<file path="config.mk">
export PLATFORM = asap7
export DESIGN_NAME = shmcp_4_prog_loader
export DESIGN_NICKNAME = d
export VERILOG_FILES = /design/src/rtl/shmcp_4_prog_loader.sv
export SDC_FILE = /design/constraint.sdc
export NUM_CORES = 1
export LEC_CHECK = 0
export ABC_AREA = 1
export BUFFER_PORTS_ARGS = -buffer_cell BUFx2_ASAP7_75t_R
export CORE_AREA = 1.2 1.2 11.5 11.7
export CORNER = TC
export DETAILED_ROUTE_END_ITERATION = 16
export DIE_AREA = 0 0 12.7 12.9
export PLACE_DENSITY_LB_ADDON = 0.2
export SLEW_MARGIN = 5
export SYNTH_ARGS = -nofsm -noshare
export SYNTH_HDL_FRONTEND = slang
export SYNTH_SLANG_ARGS = --single-unit
</file>
<file path="constraint.sdc">
# times in ps, capacitances in fF
create_clock -name i_clk -period 347 [get_ports i_clk]
set_input_delay 34.7 -clock i_clk [delete_from_list [all_inputs] [get_ports i_clk]]
set_output_delay 34.7 -clock i_clk [all_outputs]
set_load 1 [all_outputs]
</file>
<file path="src/rtl/shmcp_4_prog_loader.sv">
// Program loader: takes a length-prefixed byte stream and replays it as load/instr writes, then holds run mode.
// Latency: a payload byte into an empty FIFO appears on o_load/o_instr two edges after acceptance; outputs are registered.
// Backpressure: o_in_ready drops when the FIFO is full or all N payload bytes are in; i_pause freezes issue only.
module shmcp_4_prog_loader #(
    parameter int FIFO_DEPTH = 4,
    parameter int MEM_DEPTH  = 16,
    parameter int GAP_CYCLES = 1
) (
    input  logic       i_clk,
    input  logic       i_rst,
    input  logic       i_in_valid,
    input  logic [7:0] i_in_data,
    output logic       o_in_ready,
    input  logic       i_pause,
    output logic       o_load,
    output logic [7:0] o_instr,
    output logic       o_state,
    output logic       o_busy,
    output logic       o_err
);

    localparam int AW = $clog2(FIFO_DEPTH);
    localparam int CW = $clog2(MEM_DEPTH) + 1;
    localparam int GW = $clog2(GAP_CYCLES + 1);
    localparam logic [8:0]    MEM_MAX = 9'(MEM_DEPTH);
    localparam logic [GW-1:0] GAP_END = GW'(GAP_CYCLES);

    typedef enum logic [1:0] {
        S_IDLE,
        S_LOAD,
        S_GAP,
        S_RUN
    } state_t;

    state_t        r_fsm;
    state_t        w_fsm_nxt;
    logic [7:0]    r_mem [FIFO_DEPTH];
    logic [AW:0]   r_wp;
    logic [AW:0]   r_rp;
    logic [CW-1:0] r_len;
    logic [CW-1:0] r_acc;
    logic [CW-1:0] r_iss;
    logic [GW-1:0] r_gap;

    logic w_full;
    logic w_empty;
    logic w_xfer;
    logic w_push;
    logic w_pop;
    logic w_hdr_ok;
    logic w_hdr_acc;
    logic w_hdr_bad;

    // Wrap bit distinguishes full from empty when the index bits match.
    assign w_empty   = (r_wp == r_rp);
    assign w_full    = (r_wp[AW] != r_rp[AW]) && (r_wp[AW-1:0] == r_rp[AW-1:0]);
    assign w_xfer    = i_in_valid && o_in_ready;
    assign w_hdr_ok  = (i_in_data != 8'h00) && ({1'b0, i_in_data} <= MEM_MAX);
    assign w_hdr_acc = w_xfer && (r_fsm == S_IDLE) && w_hdr_ok;
    assign w_hdr_bad = w_xfer && (r_fsm == S_IDLE) && !w_hdr_ok;
    assign w_push    = w_xfer && (r_fsm == S_LOAD);
    assign w_pop     = (r_fsm == S_LOAD) && !w_empty && !i_pause;

    // Host ready: only from FSM/FIFO state, never from i_in_valid.
    always_comb begin
        o_in_ready = 1'b0;
        case (r_fsm)
            S_IDLE:  o_in_ready = 1'b1;
            S_LOAD:  o_in_ready = !w_full && (r_acc < r_len);
            default: o_in_ready = 1'b0;
        endcase
    end

    // Next-state: header opens LOAD, last issue enters GAP, GAP counter releases RUN.
    always_comb begin
        w_fsm_nxt = r_fsm;
        case (r_fsm)
            S_IDLE:  if (w_hdr_acc) w_fsm_nxt = S_LOAD;
            S_LOAD:  if (w_pop && ((r_iss + CW'(1)) == r_len)) w_fsm_nxt = S_GAP;
            S_GAP:   if (r_gap == GAP_END) w_fsm_nxt = S_RUN;
            default: w_fsm_nxt = S_RUN;
        endcase
    end

    // Payload storage; contents are don't-care until written, so no reset.
    always_ff @(posedge i_clk) begin
        if (w_push) r_mem[r_wp[AW-1:0]] <= i_in_data;
    end

    // State, pointers, counters and registered processor-facing outputs.
    always_ff @(posedge i_clk) begin
        if (i_rst) begin
            r_fsm   <= S_IDLE;
            r_wp    <= '0;
            r_rp    <= '0;
            r_len   <= '0;
            r_acc   <= '0;
            r_iss   <= '0;
            r_gap   <= '0;
            o_load  <= 1'b0;
            o_instr <= 8'h00;
            o_state <= 1'b0;
            o_busy  <= 1'b0;
            o_err   <= 1'b0;
        end else begin
            r_fsm <= w_fsm_nxt;
            if (w_hdr_acc) begin
                r_len <= i_in_data[CW-1:0];
                r_acc <= '0;
                r_iss <= '0;
            end
            if (w_push) begin
                r_wp  <= r_wp + 1'b1;
                r_acc <= r_acc + 1'b1;
            end
            if (w_pop) begin
                r_rp    <= r_rp + 1'b1;
                r_iss   <= r_iss + 1'b1;
                o_instr <= r_mem[r_rp[AW-1:0]];
            end
            if (r_fsm != S_GAP)
                r_gap <= '0;
            else if (r_gap != GAP_END)
                r_gap <= r_gap + 1'b1;
            o_load  <= w_pop;
            o_state <= (w_fsm_nxt == S_RUN);
            o_busy  <= (w_fsm_nxt == S_LOAD) || (w_fsm_nxt == S_GAP);
            o_err   <= w_hdr_bad;
        end
    end

endmodule

</file>
==> results of run 1 <==
area by class of cell:
cell class | instances | area, sq um | share of cell area (%)
timing repair buffer | 36 | 2.73 | 4.75
clock buffer | 15 | 1.49 | 2.59
sequential | 68 | 19.8 | 34.5
tap | 76 | 2.22 | 3.86
inverter | 89 | 3.99 | 6.96
multi-input combinational | 249 | 27.2 | 47.3
metrics by stage:
stage	power, W	cell area (sq um)	instances	utilization [%]
after floorplan	0.000272	53.0	423	-
after global placement	0.000278	55.6	513	53.1
after detailed placement	0.000278	55.6	513	53.1
after CTS	0.000419	57.2	530	54.6
after global routing	0.000430	57.4	533	54.8
final	0.000417	57.4	533	54.8
final timing paths:
kind / startpoint / to / slack [ps] / cells past startpoint
setup reg to reg: r_wp[0] / r_mem[3][7] / 27 / 8
hold / removal: i_in_valid / o_err / 7 / 4
hold reg to reg: r_acc[4] / r_acc[4] / 55 / 1
setup / recovery: r_wp[0] / r_mem[3][7] / 27 / 8
cell families after synthesis:
kind of cell	synth area share, %
AO/OA/AOI/OAI	32.3
AND/OR/NAND/NOR	14.7
flip-flops	37.4
buffers and inverters	11.4
XOR/XNOR	4.29
Yosys cell counts (all sizes together):
library cell | instances | area share (%)
INV | 89 | 7.5
OAI21 | 73 | 16
DFFHQN | 68 | 37
AO21 | 37 | 6.1
NAND2 | 33 | 5.9
NOR2 | 22 | 3.7
AOI21 | 21 | 4.6
BUF | 17 | 3.8
AND3 | 15 | 2.5
XOR2 | 11 | 3.3
AOI211 | 8 | 2.6
OA21 | 8 | 1.5
OR3 | 6 | 0.99
AND2 | 4 | 0.66
AOI22 | 3 | 0.82
XNOR2 | 3 | 0.96
NAND3 | 2 | 0.60
NOR3 | 1 | 0.30
OA211 | 1 | 0.22
OAI22 | 1 | 0.27
worst reg2reg max path, stage by stage (launching register included):
cell,delay [ps]
DFFHQNx1,80
XNOR2x1,33
NAND2x1,19
OAI21x1,16
INVx1,16
OAI21x1,20
NOR2x2,42
NAND2x1,56
OAI21x1,22
placed cells by master, fill, tap and decap left out, types with 2 or more instances in the layout:
master and n:
AND2x2 4, AND3x1 15, AO21x1 37, AOI211x1 8, AOI21x1 21, AOI22x1 3, BUFx10 3, BUFx2 41
BUFx3 7, DFFHQNx1 68, INVx1 82, INVx2 7, NAND2x1 29, NAND2x2 4, NAND3x1 2, NOR2x1 21
OA21x2 8, OAI21x1 73, OR3x1 6, XNOR2x1 2, XOR2x2 11
registers in the layout, summed over array words and instances, names as in the netlist:
signal,cells
o_busy,1
o_err,1
o_instr,8
o_load,1
o_state,1
r_acc,5
r_fsm,2
r_gap,1
r_iss,5
r_len,5
r_mem,32
r_rp,3
r_wp,3
layer usage:
layer / up-vias / track usage (%)
M1: 1413 / -
M2: 1785 / 18.8
M3: 108 / 12.3
M4: 29 / 2.47
M5: 0 / 2.16
M6: 0 / 0
M7: - / 0
report_power, final:
| group | internal, W | switching (W) |
|---|---|---|
| clock network | 0.0000703 | 0.0000786 |
| registers | 0.000235 | 0.00000229 |
| logic | 0.0000121 | 0.0000184 |
==> impl_metrics.py, run 1 <==
metrics = {
    "layout": {
        "n_antenna_cell": 0,
        "nNetsFinal": 465,
        "drive_gt1_share_pct": 19.3,
        "synthToLayoutAreaGrowth_pct": 8.28,
        "fillCellCount": 599,
    },
    "route": {
        "wl_m3_um": 401,
        "ant_nets": 0,
        "detail_route.iter0.violations": 77,
        "wl_per_cell_um": 1.70,
        "drc": 0,
        "wl_m4_um": 43,
        "viasPerCell": 6.26,
        "first_pass_iters": 3,
        "vias": 3335,
        "m2_length_um": 439,
        "totalWireLength_um": 906,
        "top_layer_used": "M5",
    },
    "timing": {
        "post-route-min-period_ps": 320,
        "hold_slack_ps": 6.76,
        "slew_headroom_pct": 61.3,
        "timing.fmax_mhz": 3130,
        "rsz0062_at_grt": "false",
        "setup_tns_ps": 0,
        "final-setup-viol-count": 0,
        "fin_crit_sh_pct": 92.1,
        "final-max-slew-violation-count": 0,
        "skew_ps": 5.44,
        "setup_ws_ps": 27.5,
        "worst_pin_slew_ps": 124,
        "hold_viol_final": 0,
    },
    "global_route": {
        "track_usage_pct": 7.24,
        "grt_pass1_wl_um": 1510,
        "grt_pass1_vias": 3104,
        "grt_max_degree": 25,
        "grt.overflow.total": 0,
    },
    "worst_hold_path": {
        "hp-class": "in2reg",
    },
    "critical_path": {
        "cp.buffers_inverters": 1,
        "end_kind": "flop",
        "cpMostUsedCell": "OAI21x1",
        "cp_max_fo": 11,
        "cpLargestDelayFamily": "simple AND/OR/NAND/NOR gates",
        "criticalPathCategory": "reg2reg",
        "start_kind": "flop",
        "slowest_stage": "DFFHQNx1",
        "arrival_ps": 368,
        "required_ps": 395,
        "path_cells": "XNOR2x1 > NAND2x1 > OAI21x1 > INVx1 > OAI21x1 > NOR2x2 > NAND2x1 > OAI21x1",
        "cpPeakStageDelay_ps": 80,
    },
    "cts": {
        "clock_sinks": 68,
        "clock_latency_ps": 64,
        "cts_max_level": 3,
        "cts_root_buffer": "BUFx2",
        "clkTransAtPathRegs_ps": 31,
        "ctsResizeCount": 0,
        "cts_tree": "done",
        "clk_path_buf_depth": 2,
        "cts_buffers": 9,
        "cts_hold_buf": 2,
        "cts_setup_buffers": 0,
    },
    "synthesis": {
        "synth_seq_area_share_pct": 37.4,
        "synth_nets": 435,
        "syn_area_per_cell_sq_um": 0.125,
        "synth_cells": 423,
        "ys_ff_latch": 68,
        "yosys_warnings": 1,
        "synthDistinctLibCells": 27,
        "syn_area_sq_um": 53.0,
    },
    "floorplan": {
        "die_height_um": 12.9,
        "row_count": 38,
        "coreArea_sq_um": 105,
        "start_util_pct": 50.6,
        "die_x_um": 12.7,
        "die_area_sq_um": 164,
        "io_pins": 25,
    },
    "place": {
        "place_congestion": 0.551,
        "portBuffers": 24,
        "post-place-ws_ps": 32.4,
        "place_hpwl_um": 670,
    },
    "power": {
        "leakagePower_nw": 54.3,
        "power.density_nw_per_um2": 7270,
        "ir_worst_vdd_uv": 2200,
    },
    "job": {
        "cap_violations": 0,
    },
    "status": {
        "outcome": "finished clean",
    },
}
Power figures use the tool's default switching activity.
==> run 2, diff against run 1 <==
--- a/constraint.sdc
+++ b/constraint.sdc
@@ -3,3 +3,3 @@
 set_input_delay 34.7 -clock i_clk [delete_from_list [all_inputs] [get_ports i_clk]]
 set_output_delay 34.7 -clock i_clk [all_outputs]
-set_load 1 [all_outputs]
+set_load 10 [all_outputs]
==> run 2 against run 1 <==
  * Register-to-register slack better by 7 ps
  * Critical endpoint is now o_in_ready
  * Cell count rose by 0.38%
  * Wire length rose by 0.77%
  * Flip-flop and latch count unchanged
  * Critical path depth fell by 1
  * Worst hold slack improved by 0.65 ps
  * Utilization up 0.20 points
  * Via count grew 1.2%
==> impl_metrics.py, run 2 (synthesis results as in run 1) <==
metrics = {
    "timing": {
        "setup_tns_ps": 0,
        "final-max-slew-violation-count": 0,
        "timing.fmax_mhz": 3090,
        "fin_crit_sh_pct": 93.3,
        "worst_pin_slew_ps": 124,
        "rsz0062_at_grt": "false",
        "skew_ps": 5.75,
        "slew_headroom_pct": 61.3,
        "final-setup-viol-count": 0,
        "post-route-min-period_ps": 324,
        "hold_viol_final": 0,
    },
    "worst_hold_path": {
        "hp-class": "in2reg",
        "hold_path_depth": 4,
    },
    "critical_path": {
        "criticalPathCategory": "reg2out",
        "end_kind": "primary output",
        "slowest_stage": "DFFHQNx2",
        "cpLargestDelayFamily": "flip-flops",
        "path_cells": "XNOR2x1 > NAND2x1 > OAI21x1 > INVx1 > OAI21x1 > NAND2x1 > BUFx3",
        "r2r_cells": 8,
        "cp_max_fo": 5,
        "arrival_ps": 289,
        "crit_cells": 7,
        "rrSetupSlack_ps": 34,
        "start_kind": "flop",
        "required_ps": 312,
        "cp.buffers_inverters": 2,
        "cpPeakStageDelay_ps": 77,
    },
    "route": {
        "wl_per_cell_um": 1.71,
        "m2_length_um": 437,
        "drc": 0,
        "wl_m3_um": 403,
        "first_pass_iters": 3,
        "totalWireLength_um": 913,
        "vias": 3376,
        "ant_nets": 0,
        "viasPerCell": 6.31,
        "wl_m4_um": 48,
        "detail_route.iter0.violations": 60,
    },
    "floorplan": {
        "die_height_um": 12.9,
        "io_pins": 25,
        "die_x_um": 12.7,
        "coreArea_sq_um": 105,
        "start_util_pct": 50.6,
        "die_area_sq_um": 164,
        "row_count": 38,
    },
    "place": {
        "place_hpwl_um": 670,
        "dpl.cell_count": 513,
        "place_congestion": 0.551,
        "portBuffers": 24,
    },
    "global_route": {
        "grt.overflow.total": 0,
        "track_usage_pct": 7.24,
        "grt_pass1_vias": 3104,
        "grt_max_degree": 25,
        "grt_pass1_wl_um": 1510,
    },
    "power": {
        "seqPwrFrac_pct": 56.8,
        "ir_worst_vdd_uv": 2200,
        "leakagePower_nw": 54.8,
        "pwr-share-comb_pct": 7.6,
        "power.internal_w": 0.000318,
        "pwr-share-clk_pct": 35.5,
        "power.density_nw_per_um2": 7260,
        "sw_frac_of_total_pct": 24.0,
        "power.switching_w": 0.000100,
    },
    "layout": {
        "final_cell_mix": "INVx1 (82), OAI21x1 (73), DFFHQNx1 (67)",
        "fillCellCount": 599,
        "final_util_pct": 55.0,
        "nNetsFinal": 467,
        "drive_gt1_share_pct": 19.8,
        "final_common_cell": "INVx1",
        "synthToLayoutAreaGrowth_pct": 8.66,
        "largest_reg_flops": 32,
        "n_antenna_cell": 0,
        "finalNonFillerCells": 535,
    },
    "cts": {
        "clock_latency_ps": 64,
        "cts_tree": "done",
        "clkTransAtPathRegs_ps": 32,
        "cts_max_level": 3,
        "clock_sinks": 68,
        "clk_path_buf_depth": 2,
        "cts_buffers": 9,
        "cts_root_buffer": "BUFx2",
    },
    "status": {
        "outcome": "finished clean",
    },
    "job": {
        "cap_violations": 0,
    },
}
[run 2: routing by layer]
layer | track usage [%] | share of wire (%) | vias to the layer above
M4 | 2.47 | 5.3 | 29
M2 | 18.8 | 48 | 1822
M7 | 0 | 0 | -
M5 | 2.16 | 2.6 | 0
M1 | - | - | 1417
M3 | 12.3 | 44 | 108
M6 | 0 | 0 | 0
[run 2: timing repair]
action,in CTS,in global routing
endpoints found under the setup margin,0,1
hold buffers,2,3
hold endpoints to repair,2,6
setup buffers,0,2
gates resized for setup,0,2
[run 2: cell type report]
type                            instances  area [sq um]  area share (%)
Tap cell                               76          2.22            3.85
Clock buffer                           15          1.49            2.58
Timing Repair Buffer                   38          2.92            5.06
Inverter                               89          3.99            6.93
Sequential cell                        68          19.8            34.4
Multi-Input combinational cell        249          27.2            47.1
[run 2: through the flow]
step	hold slack [ps]	instance area (sq um)	power (W)	worst slack (ps)
after floorplan	45.5	53.0	0.000273	70.6
after global placement	53.7	55.6	0.000279	36.7
after detailed placement	54.8	55.6	0.000279	32.4
after CTS	1.99	57.2	0.000420	5.19
after global routing	0.234	57.6	0.000431	3.33
final	7.41	57.6	0.000418	23.1
[run 2: worst register-to-register path, delay by kind of cell (launching register included)]
kind,cells,stage delay (ps)
compound gates,3,59
xor+xnor,1,30
buf+inv,1,16
simple gates,3,116
flops,1,77
[run 2: power groups by stage]
| stage | clock network, W | registers [W] | logic [W] |
|---|---|---|---|
| floorplan | 0 | 0.000248 | 0.0000254 |
| global placement | 0 | 0.000248 | 0.0000309 |
| detailed placement | 0 | 0.000248 | 0.0000310 |
| CTS | 0.000151 | 0.000238 | 0.0000315 |
| global route | 0.000160 | 0.000238 | 0.0000336 |
| finish | 0.000149 | 0.000238 | 0.0000319 |
[run 2: final timing paths]
kind,from,endpoint
hold / removal,i_in_valid,o_err
hold reg to reg,r_acc[4],r_acc[4]
setup reg to reg,r_wp[0],r_mem[3][7]
setup / recovery,r_wp[0],o_in_ready
==> run 3, diff against run 2 <==
Settings changed: BUFFER_PORTS_ARGS -buffer_cell BUFx2_ASAP7_75t_R to default, DONT_BUFFER_PORTS from default to 1.
==> run 3 against run 2 <==
  * Combinational power is 3% lower
  * Count of clock-buffer cells in the layout is 1 lower
  * Die area stayed put
  * Critical endpoint unchanged
  * Non-clock buffer count is 16 lower
  * Fmax hardly changed
==> impl_metrics.py, run 3 (synthesis results as in run 1) <==
metrics = {
    "timing": {
        "final-max-slew-violation-count": 0,
        "rsz0062_at_grt": "false",
        "post-route-min-period_ps": 324,
        "worst_pin_slew_ps": 139,
        "hold_viol_final": 0,
        "skew_ps": 5.86,
        "setup_ws_ps": 22.8,
        "slew_headroom_pct": 56.7,
        "setup_tns_ps": 0,
        "fin_crit_sh_pct": 93.4,
        "final-setup-viol-count": 0,
        "timing.fmax_mhz": 3080,
    },
    "floorplan": {
        "row_count": 38,
        "start_util_pct": 50.6,
        "io_pins": 25,
        "die_x_um": 12.7,
        "die_height_um": 12.9,
        "coreArea_sq_um": 105,
        "die_area_sq_um": 164,
    },
    "place": {
        "place_congestion": 0.558,
        "place_hpwl_um": 670,
        "portBuffers": 0,
        "post-place-ws_ps": 31.1,
    },
    "route": {
        "wl_per_cell_um": 1.75,
        "detail_route.iter0.violations": 60,
        "first_pass_iters": 3,
        "totalWireLength_um": 908,
        "vias": 3368,
        "ant_nets": 0,
        "viasPerCell": 6.50,
        "drc": 0,
    },
    "power": {
        "pwr-share-clk_pct": 35.0,
        "power.internal_w": 0.000313,
        "power.density_nw_per_um2": 7330,
        "leakagePower_nw": 52.8,
        "sw_frac_of_total_pct": 24.4,
        "seqPwrFrac_pct": 57.5,
        "power.switching_w": 0.000101,
        "pwr-share-comb_pct": 7.5,
        "ir_worst_vdd_uv": 2710,
    },
    "global_route": {
        "track_usage_pct": 7.20,
        "m4_usage_pct": 2.06,
        "use_m3_pct": 12.6,
        "grt_pass1_vias": 3028,
        "grt_pass1_wl_um": 1490,
        "grt_max_degree": 27,
        "grt_use_m2_pct": 18.0,
        "grt.overflow.total": 0,
        "top_usage_layer": "M2",
    },
    "cts": {
        "cts_tree": "done",
        "clk_path_buf_depth": 2,
        "cts_root_buffer": "BUFx2",
        "cts_max_level": 3,
        "clkTransAtPathRegs_ps": 32,
        "clock_latency_ps": 64,
        "cts_setup_buffers": 0,
        "clock_sinks": 68,
        "cts_buffers": 9,
    },
    "critical_path": {
        "path_cells": "XNOR2x1 > NAND2x1 > OAI21x1 > INVx1 > OAI21x1 > NAND2x2",
        "cp_max_fo": 6,
        "slowest_stage": "DFFHQNx1",
        "arrival_ps": 290,
        "start_kind": "flop",
        "criticalPathCategory": "reg2out",
        "cpPeakStageDelay_ps": 80,
        "required_ps": 312,
        "end_kind": "primary output",
        "cpMostUsedCell": "OAI21x1",
    },
    "layout": {
        "nNetsFinal": 451,
        "n_antenna_cell": 0,
        "synthToLayoutAreaGrowth_pct": 6.41,
        "fillCellCount": 581,
        "largest_reg_flops": 32,
        "final_common_cell": "INVx1",
        "drive_gt1_share_pct": 16.7,
        "final_cell_mix": "INVx1 (82), OAI21x1 (73), DFFHQNx1 (68)",
    },
    "job": {
        "cap_violations": 0,
    },
    "status": {
        "outcome": "finished clean",
    },
    "worst_hold_path": {
        "hp-class": "in2reg",
    },
}
run 3: changes by cell type in the layout (fill, tap and decap cells not counted), sizes merged:
cell,before,now
BUF,53,36
run 3: area by class of cell:
class | instances | area [sq um] | area share, %
tap | 76 | 2.22 | 3.93
multi-input combinational | 249 | 27.2 | 48.2
inverter | 89 | 3.99 | 7.08
timing repair buffer | 22 | 1.75 | 3.10
clock buffer | 14 | 1.41 | 2.51
sequential | 68 | 19.8 | 35.1
run 3: timing repair:
action	4_1_cts	5_1_grt
hold buffers	12	4
gates resized for setup	0	1
setup endpoints to repair	0	1
hold endpoints to repair	59	13
run 3: worst paths after layout:
path         startpoint          end  slack [ps]  cells after the start
max             r_wp[0]   o_in_ready          23                      6
min          i_in_valid        o_err           5                      4
max reg2reg     r_wp[0]  r_mem[3][7]          24                      8
min reg2reg    r_acc[4]     r_acc[4]          54                      1
run 3: critical path: cells and delay by family (launching register included):
family	cells	cell delay (ps)
AO/OA/AOI/OAI	2	39
XOR/XNOR	1	33
buffers and inverters	1	16
flip-flops	1	80
AND/OR/NAND/NOR	2	56
run 3: per-layer routing:
metal  wire length, um  part of all wire [%]
M7                   0                     0
M6                   0                     0
M5                  28                   3.1
M4                  71                   7.8
M3                 399                    44
M2                 409                    45
run 3: power groups by stage:
stage,registers (W),logic [W],clock network [W]
5_1_grt,0.000238,0.0000325,0.000154
6_report,0.000238,0.0000309,0.000145
4_1_cts,0.000238,0.0000301,0.000146
3_3_place_gp,0.000248,0.0000252,0
3_5_place_dp,0.000248,0.0000253,0
2_1_floorplan,0.000248,0.0000254,0
run 3: through the flow:
stage	cell area, sq um	hold slack, ps	util, %	std cells	total power [W]
2_1_floorplan	53.0	45.5	-	423	0.000273
3_3_place_gp	53.8	32.7	51.4	488	0.000273
3_5_place_dp	53.8	32.7	51.4	488	0.000273
4_1_cts	56.1	1.92	53.6	514	0.000414
5_1_grt	56.4	1.06	53.9	518	0.000424
6_report	56.4	5.35	53.9	518	0.000413
